**src/rtl/arb_defs.sv**
```systemverilog
// Shared arbiter definitions: FSM state encoding and hold-counter width.
package arb_defs;
  localparam int HOLD_CNT_W = 4;

  typedef enum logic [1:0] {
    IDLE   = 2'd0,
    GRANT0 = 2'd1,
    GRANT1 = 2'd2
  } arb_state_e;

  function automatic arb_state_e grant_of(input logic who);
    return who ? GRANT1 : GRANT0;
  endfunction
endpackage

```
**src/rtl/hold_counter.sv**
```systemverilog
// Saturating tenure counter: clears on clr, counts up on en, sticks at MAX-1.
module hold_counter
  import arb_defs::*;
#(
  parameter int MAX = 8
) (
  input  logic                  clk,
  input  logic                  rst,
  input  logic                  clr,
  input  logic                  en,
  output logic [HOLD_CNT_W-1:0] count
);
  localparam logic [HOLD_CNT_W-1:0] TOP = HOLD_CNT_W'(MAX - 1);

  logic [HOLD_CNT_W-1:0] count_q;

  always_ff @(posedge clk) begin
    if (rst || clr)               count_q <= '0;
    else if (en && count_q != TOP) count_q <= count_q + HOLD_CNT_W'(1);
  end

  assign count = count_q;
endmodule

```
**src/rtl/mux_sel_arbiter.sv**
```systemverilog
// Two-requester round-robin arbiter for a shared 2:1 path with bounded tenure.
module mux_sel_arbiter
  import arb_defs::*;
#(
  parameter int MAX_HOLD = 8
) (
  input  logic clk,
  input  logic rst,
  input  logic req0,
  input  logic req1,
  output logic gnt0,
  output logic gnt1,
  output logic sel,
  output logic busy
);
  localparam logic [HOLD_CNT_W-1:0] HOLD_LAST = HOLD_CNT_W'(MAX_HOLD - 1);

  arb_state_e            state_q, state_d;
  logic                  last_q, last_d;
  logic                  sel_q, sel_d;
  logic                  gnt0_q, gnt0_d;
  logic                  gnt1_q, gnt1_d;
  logic [HOLD_CNT_W-1:0] hold_cnt;
  logic                  hold_exp;

  assign hold_exp = (hold_cnt == HOLD_LAST);

  hold_counter #(.MAX(MAX_HOLD)) u_hold (
    .clk  (clk),
    .rst  (rst),
    .clr  (state_d != state_q),
    .en   (state_q != IDLE),
    .count(hold_cnt)
  );

  // last=1 out of reset so that req0 wins the first tie
  always_ff @(posedge clk) begin
    if (rst) begin
      state_q <= IDLE;
      last_q  <= 1'b1;
      sel_q   <= 1'b0;
      gnt0_q  <= 1'b0;
      gnt1_q  <= 1'b0;
    end else begin
      state_q <= state_d;
      last_q  <= last_d;
      sel_q   <= sel_d;
      gnt0_q  <= gnt0_d;
      gnt1_q  <= gnt1_d;
    end
  end

  always_comb begin
    state_d = state_q;
    case (state_q)
      IDLE: begin
        if (req0 && req1) state_d = grant_of(~last_q);
        else if (req0)    state_d = GRANT0;
        else if (req1)    state_d = GRANT1;
      end
      GRANT0: begin
        if (!req0)                state_d = req1 ? GRANT1 : IDLE;
        else if (req1 && hold_exp) state_d = GRANT1;
      end
      GRANT1: begin
        if (!req1)                state_d = req0 ? GRANT0 : IDLE;
        else if (req0 && hold_exp) state_d = GRANT0;
      end
      default: state_d = IDLE;
    endcase
  end

  // Grant flops mirror the next state so outputs leave straight from flops
  always_comb begin
    gnt0_d = (state_d == GRANT0);
    gnt1_d = (state_d == GRANT1);
    last_d = last_q;
    sel_d  = sel_q;
    if (state_d != state_q && state_d != IDLE) begin
      last_d = (state_d == GRANT1);
      sel_d  = (state_d == GRANT1);
    end
  end

  assign gnt0 = gnt0_q;
  assign gnt1 = gnt1_q;
  assign sel  = sel_q;
  assign busy = gnt0_q | gnt1_q;
endmodule

```
**config.mk**
```make
export PLATFORM = asap7
export DESIGN_NAME = mux_sel_arbiter
export DESIGN_NICKNAME = d
export VERILOG_FILES = /design/src/rtl/arb_defs.sv /design/src/rtl/hold_counter.sv /design/src/rtl/mux_sel_arbiter.sv
export SDC_FILE = /design/constraint.sdc
export NUM_CORES = 1
export LEC_CHECK = 0
export BUFFER_PORTS_ARGS = -buffer_cell BUFx2_ASAP7_75t_R
export CORE_UTILIZATION = 23
export CORNER = WC
export CTS_CLUSTER_DIAMETER = 50
export CTS_CLUSTER_SIZE = 25
export DETAILED_ROUTE_END_ITERATION = 10
export GPL_TIMING_DRIVEN = 0
export PLACE_DENSITY = 0.51
export SYNTH_ARGS = -nofsm -noshare
export SYNTH_HDL_FRONTEND = slang
export SYNTH_SLANG_ARGS = --single-unit
```
**constraint.sdc**
```tcl
# times in ps, capacitances in fF
create_clock -name clk -period 480 [get_ports clk]
set_input_delay 24 -clock clk [delete_from_list [all_inputs] [get_ports clk]]
set_output_delay 24 -clock clk [all_outputs]
set_load 1 [all_outputs]
```
## After elaboration in Yosys (flattened, before gate mapping)

Index checks and enable logic that the tools add are counted.

| word-level totals | value |
|---|---|
| flip-flop bits (word level) | 10 |
| bits in latches | 0 |
| RAM bits | 0 |
| bits in read-only memories | 0 |
| input port bits | 4 |
| output and inout bits | 4 |
| logic and storage cells | 35 |
| memories | 0 |

| cells by class | value |
|---|---|
| add/sub/neg operators | 1 |
| multiply operators | 0 |
| div/mod/pow operators | 0 |
| magnitude comparators | 0 |
| equal/unequal tests | 7 |
| shift-type cells | 0 |
| muxes and demuxes | 11 |
| bitwise gates (word level) | 1 |
| reduce and logical (&&, ||, !) cells | 9 |

Operators with widths:

| cell | number |
|---|---|
| $mux 2 | 9 |
| $pmux 2 s3 | 1 |
| $logic_and 1x1->1 | 5 |
| $add 4x1->4 const B | 1 |
| $eq 2x1->1 const B | 2 |
| $eq 2x2->1 const B | 2 |
| $eq 4x3->1 const B | 1 |
| $ne 4x3->1 const B | 1 |
| $reduce_bool 2->1 | 2 |
| $logic_not 2->1 | 1 |
| $ne 2x2->1 | 1 |
| $logic_or 1x1->1 | 1 |
| $mux 1 | 1 |
| $or 1x1->1 | 1 |

## Longest topological paths before layout

Gate-level depths: netlist of the first run.

| logic depth | value |
|---|---|
| depth after elaboration | 7 |
| depth in mapped cells | 6 |
| depth with buffers taken out | 4 |

## Modules after synthesis

From an unflattened synthesis of the first run, not the netlist that was laid out.

| second synthesis, totals | value |
|---|---|
| cell total of the unflattened synthesis | 77 |
| area total of the unflattened synthesis | 9.244 µm² |

Modules (own cells, without submodules):

| module | instances | cells an instance | area each (µm²) | seq. area each (µm²) |
|---|---|---|---|---|
| mux_sel_arbiter | 1 | 52 | 6.226 | 1.166 |
| hold_counter | 1 | 25 | 3.018 | 1.166 |

## Worst setup path after synthesis of the first run

No wires, ideal clock.

| path | value |
|---|---|
| path kind | reg-to-reg |
| start | register u_hold.count_q[3] (netlist: u_hold.count[3]) |
| end | register u_hold.count_q[1] (netlist: u_hold.count[1]) |
| setup time | 7.9 ps |
| arrival time | 307.1 ps |
| required time | 472.1 ps |
| setup slack | 165.0 ps |
| stages on the path, launching flop included | 6 |
| buffers on the path | 1 |
| clock period less this slack | 315.0 ps |
| cells stage by stage | DFFHQNx1 > INVx2 > OR4x1 > OA21x2 > OA211x2 > BUFx6f |

| between the ends | value |
|---|---|
| word-level cells in the longest chain between the ends | 7 |
| elaborated cells on any way between the ends | 12 |
| those cells by class | eq/ne (3); mux (5); reduce/logical (4) |

Ends and longest elaborated chain:

| element | RTL line | RTL |
|---|---|---|
| from (decl) | hold_counter.sv:15 | `logic [HOLD_CNT_W-1:0] count_q;` |
| from (signal assigned) | hold_counter.sv:19 | `else if (en && count_q != TOP) count_q <= count_q + HOLD_CNT_W'(1);` |
| $eq 4x3->1 | mux_sel_arbiter.sv:26 | `assign hold_exp = (hold_cnt == HOLD_LAST);` |
| $logic_and 1x1->1, on equally long branches | mux_sel_arbiter.sv:67, mux_sel_arbiter.sv:63 |  |
| $mux 2, on equally long branches | mux_sel_arbiter.sv:67, mux_sel_arbiter.sv:63 |  |
| $mux 2, on equally long branches | mux_sel_arbiter.sv:66, mux_sel_arbiter.sv:62 |  |
| $pmux 2 s3 | mux_sel_arbiter.sv:55 | `case (state_q)` |
| $ne 2x2->1 | mux_sel_arbiter.sv:31 | `.clr (state_d != state_q),` |
| $logic_or 1x1->1 | hold_counter.sv:18 | `if (rst \|\| clr) count_q <= '0;` |

Several ways; a longest one is shown, not always the timed one.
A chain may end at the register's enable or synchronous reset.

## Worst setup path after layout of the first run

Ends and elaborated chain as after synthesis.

==> impl_results.md, run 1 <==
* Cell area power density at between 3000 and 4000 mW/mm2
* Clock latency at the later pin of the worst-skew pair at 55 ps
* IO Count at 8
* Syn Area/Cell at between 0.1 and 0.15 um2
* Fin nets at between 80 and 90
* Period utilization at a little under three quarters
* # DRC at 0
* Hold path start: rst
* Hold buffers post-CTS at 0
* Lkg Pwr at around 120 nW
* Post-CTS sizing at 0
* Worst path required time at between 500 and 600 ps
* Register Area at 2.33 um2
* Grt total ovfl at 0
* Port Buf Inserts at 7
* Root Buffer: BUFx2
* Antenna Nets Post-Route at 0
* M3 wire len at 75 um
* Status: finished clean
* Via/cell ratio at between 5 and 6
* Share of cells above drive strength 1 at 50.6%
* Clock Skews at about 3.9 ps
* Clock Sinks at 8
* CTS tree: done
* Setup violations, final at 0
* Routed length per instance at approximately 1.3 um
* Die X at 8.05 um
* Seq cells post-synth at 8
* CORE AREA at between 30 and 40 um2
* Detailed router's first-iteration violation count at 12
* FMAX at about 2900 MHz
* TritonRoute pass-1 iters at 2
* CP startpoint kind: flip-flop
* Starting Density at between 20% and 30%
* GP Congestion at approximately 0.46
* H-tree Lvls at 1
* Cell area after synthesis at about 8.4 um2
* Vias at 650
* Crit Path Max Fanout at 4
* Final HPWL DP at approximately 120 um
* Setup WS post-layout at between 100 and 150 ps
* Number of synthesis warnings at 1
* Area grow syn2layout at 23.9%
* WL final at approximately 150 um
* Post-placement setup slack at about 150 ps
* Critical path capture point type: flip-flop
* Global-route wire length before repair at roughly 260 um
* DR WL M4 at roughly 8 um
* CP startpoint: u_hold.count[3]
* Arr. time, crit path at between 300 and 400 ps
* RSZ-0062 raised after global routing: false
* Antenna cells at 0
* Most frequent cells in the layout: 10 x BUFx2, 8 x OA21x2, 8 x DFFHQNx1, 7 x INVx1
* Clk pin slew, worst setup/hold paths at approximately 25 ps
* Post-synthesis net count at ~70
* Clk buf depth at 2
* Std-Cell Rows at 22
* Cell variety after synth at 23
* VDD IR-drop max at approximately 0.00046 V
* Non-filler instance count after layout at 121
* Fillers at ~190
* Leading cell type in the layout, fill and taps excluded: BUFx2
* Tmin final at about 340 ps
* M2 wire length at between 60 and 70 um
* Multi-input gate area at between 4 and 5 um2
* Fin Setup TNS at 0 ps
* Crit Path Class: reg2reg
* Hold WC Path Type: in2reg
* Pins Over Slew Limit at 0
* Post-synthesis sequential area ratio at approximately 28%
* Die ar. at 64.8 um2
* Largest net degree at the start of global routing at 11
* Post-Synthesis Cells at 67
* Worst slew pin tran at between 70 and 80 ps
* GRT Util Overall at about 3.1%
* Num CTS Buffers at 3
* Die Y at just over 8 um
* Vias in the first global route at approximately 600
* Placed Instances at 118
* Final hold violations at 0
* Setup bufs post-CTS at 0
* Max-cap violations at 0
* Max Used Layer: M5
* Normalized max-slew margin at 75.5%
* RR Startpoint: u_hold.count[3]
-- where the power goes --
part / switching, W / internal (W) / leakage [nW] / total (W)
registers: 0.000000698 / 0.0000166 / 21.8 / 0.0000173
logic: 0.00000440 / 0.00000526 / 97.2 / 0.00000976
clock network: 0.00000517 / 0.00000497 / 2.83 / 0.0000101
-- registers in the layout, indices dropped and copies added, names as in the netlist --
name / flops
u_hold.count: 4
state_q: 1
gnt0: 1
sel: 1
last_q: 1
-- critical path, cell delays in order (launching register included) --
cell,delay [ps]
DFFHQNx1,103
INVx2,20
OR4x1,78
OA21x2,54
OA211x2,53
BUFx6f,27
-- worst paths after layout --
| kind | to | slack (ps) | cells after the start |
|---|---|---|---|
| setup / recovery | u_hold.count[1] | 139 | 5 |
| hold / removal | last_q | 10 | 2 |
| setup reg to reg | u_hold.count[1] | 139 | 5 |
| hold reg to reg | sel | 109 | 2 |
-- cells in the mapped netlist --
cell	n	share of area, %
AOI21x1	1	1.4
OR3x1	4	4.2
DFFHQNx1	8	28
BUFx6f	4	6.9
AND4x1	2	2.4
OAI21x1	1	1.4
NOR2x1	2	2.1
AO21x1	2	2.1
AO211x2	2	5.5
INVx2	2	1.4
OR4x1	1	1.2
AO22x1	1	1.6
NAND2x1	3	3.1
OA211x2	5	6.9
AND2x2	3	3.1
AO31x2	1	2.8
OR4x2	1	1.4
OA22x2	1	1.7
OA21x2	8	9.7
BUFx3	2	2.1
INVx1	7	3.6
AND3x1	5	5.2
AOI221x1	1	2.4
-- layout make-up --
class                           instances  share of cell area [%]
Buffer                                  6                    7.27
Clock buffer                            3                    2.10
Inverter                                9                    4.06
Multi-Input combinational cell         44                    47.0
Sequential cell                         8                    22.4
Tap cell                               44                    12.3
Timing Repair Buffer                    7                    4.90
-- routing by layer --
layer,vias to the layer above,track usage [%]
M1,258,-
M2,354,5.97
M3,29,6.31
M4,9,0.629
M5,0,2.25
M6,0,0
M7,-,0
-- logic make-up (layout without fill, tap and decap cells) --
| group | after synthesis | after routing | synth area share (%) |
|---|---|---|---|
| flops | 8 | 8 | 27.7 |
| compound gates | 23 | 23 | 35.5 |
| simple gates | 21 | 21 | 22.7 |
| buf+inv | 15 | 25 | 14.0 |
-- through the flow --
| step | hold slack, ps | power, W | instance area (um2) | utilization (%) |
|---|---|---|---|---|
| 2_1_floorplan | 34.7 | 0.0000254 | 8.41 | - |
| 3_3_place_gp | 70.9 | 0.0000276 | 10.2 | 28.7 |
| 3_5_place_dp | 71.6 | 0.0000276 | 10.2 | 28.7 |
| 4_1_cts | 9.66 | 0.0000374 | 10.4 | 29.3 |
| 5_1_grt | 7.85 | 0.0000386 | 10.4 | 29.3 |
| 6_report | 9.64 | 0.0000372 | 10.4 | 29.3 |
No activity file was read; power rests on OpenSTA's default activity.
==> run 2: changes to the inputs <==
==> constraint.sdc (replaced) <==
# times in ps, capacitances in fF
create_clock -name clk -period 340 [get_ports clk]
set_input_delay 17 -clock clk [delete_from_list [all_inputs] [get_ports clk]]
set_output_delay 17 -clock clk [all_outputs]
set_load 1 [all_outputs]
==> run 2 against run 1 <==
Combinational power is 41% higher. Via count shrank 2.0%. Critical path depth is the same. Global-route usage unchanged. Non-clock buffer count up 1. First-iteration DRC count shrank 42%. Clock skew is 0.47 ps lower. Critical endpoint unchanged. Highest routed layer unchanged.
==> impl_results.md, run 2 (synthesis results as in run 1) <==
* Status: finished clean
* WHS Path Cells at 2
* RSZ-0062 raised after global routing: false
* Worst slew pin tran at ~80 ps
* Fillers at roughly 190
* Largest net degree at the start of global routing at 11
* VDD IR-drop max at 0.000651 V
* Hold WC Path Type: in2reg
* IO Count at 8
* # DRC at 0
* Detailed router's first-iteration violation count at 7
* Die ar. at roughly 65 um2
* Clock Sinks at 8
* Int Pwr at around 0.000038 W
* Port Buf Inserts at 7
* Tot Pwr at 0.0000526 W
* Lkg Pwr at around 120 nW
* Pins Over Slew Limit at 0
* Clock Power Share at between 20% and 30%
* Grt total ovfl at 0
* Hold buffers post-CTS at 0
* Worst Reg-to-Reg Cells at 5
* Routed length per instance at ~1.3 um
* Clock Skews at roughly 3.5 ps
* Critical path capture point type: flip-flop
* Crit Path Max Fanout at 10
* Cell area power density at ~5000 mW/mm2
* Worst Hold Path EP: last_q
* Die X at slightly above 8 um
* Multi-input gate area at 4.90 um2
* Fin nets at 84
* Sw frac at approximately 28%
* Placed Instances at 118
* Via/cell ratio at 5.22
* Clk pin slew, worst setup/hold paths at 25 ps
* Vias at roughly 640
* RR Startpoint: state_q[1]
* Antenna cells at 0
* Crit Path Class: reg2reg
* Fin Setup TNS at 0 ps
* Setup bufs post-CTS at 0
* WL final at 153 um
* Post-placement setup slack at between 7 and 8 ps
* Register Area at ~2.3 um2
* Period utilization at between 90% and 100%
* Reg2Reg Setup Slack at around 10 ps
* Post-CTS sizing at 0
* Std-Cell Rows at 22
* NetSw at between 0.00001 and 0.000015 W
* Final hold violations at 0
* Vias in the first global route at around 600
* Arr. time, crit path at between 300 and 400 ps
* Starting Density at 23.6%
* Seq pwr share at a little under half
* Root Buffer: BUFx2
* CTS tree: done
* GRT Util Overall at 3.10%
* Global-route wire length before repair at approximately 260 um
* FMAX at 3030 MHz
* GP Congestion at ~0.46
* Area grow syn2layout at 24.8%
* RR Endpoint: u_hold.count[1]
* H-tree Lvls at 1
* Antenna Nets Post-Route at 0
* Worst path required time at about 390 ps
* Combinational share of power at a little over a quarter
* Normalized max-slew margin at between 70% and 80%
* Setup violations, final at 0
* Setup WS post-layout at about 10 ps
* Clk buf depth at 2
* Non-filler instance count after layout at roughly 120
* CORE AREA at between 30 and 40 um2
* CP startpoint: state_q[1]
* Most frequent cells in the layout: 11 x BUFx2, 8 x OA21x2, 8 x DFFHQNx1, 7 x INVx1
* Num CTS Buffers at 3
* Finished Core Util at about 29%
* Max-cap violations at 0
* Leading cell type in the layout, fill and taps excluded: BUFx2
* Hold path start: rst
* Die Y at ~8 um
* Tmin final at between 300 and 400 ps
* Share of cells above drive strength 1 at about half
* Max reg flops at 4
* TritonRoute pass-1 iters at 2
* Final HPWL DP at roughly 120 um
* CP startpoint kind: flip-flop
* Clock latency at the later pin of the worst-skew pair at 55 ps
run 2: routing by layer:
metal | wire (um) | vias up | GRT usage, %
M3 | 75 | 19 | 6.31
M7 | 0 | - | 0
M2 | 63 | 349 | 5.97
M5 | 9 | 0 | 2.25
M1 | - | 260 | -
M6 | 0 | 0 | 0
M4 | 4 | 9 | 0.629
run 2: final cells by class:
| class | instances | share of cell area [%] |
|---|---|---|
| clock buffers | 3 | 2.08 |
| multi-input cells | 44 | 46.7 |
| flip-flops and latches | 8 | 22.2 |
| inverters | 9 | 4.03 |
| well taps | 44 | 12.2 |
| repair buffers | 8 | 5.56 |
| plain buffers | 6 | 7.22 |
run 2: metrics by stage:
step	hold WS (ps)	area [um2]
after CTS	2.66	10.4
after detailed placement	64.6	10.2
after global placement	63.9	10.2
after floorplan	27.7	8.41
after global routing	0.850	10.5
final	2.31	10.5
run 2: worst max-delay path by stage:
stage	to	slack, ps	depth (start not counted)
final	u_hold.count[1]	10	5
after detailed placement	u_hold.count[1]	8	5
after floorplan	u_hold.count[1]	25	5
after global placement	u_hold.count[1]	6	5
after global routing	u_hold.count[1]	4	5
after CTS	u_hold.count[1]	3	5
run 2: power groups by stage:
stage	combinational [W]	clock, W	sequential, W
finish	0.0000138	0.0000144	0.0000245
global route	0.0000144	0.0000155	0.0000245
CTS	0.0000138	0.0000145	0.0000245
detailed placement	0.0000137	0	0.0000252
global placement	0.0000137	0	0.0000252
floorplan	0.0000108	0	0.0000250
run 2: critical path, cell delays in order, from the launching register on:
cell and delay (ps):
DFFHQNx1 96, BUFx6f 43, AO21x1 53, OR3x1 50
OA211x2 55, BUFx6f 27
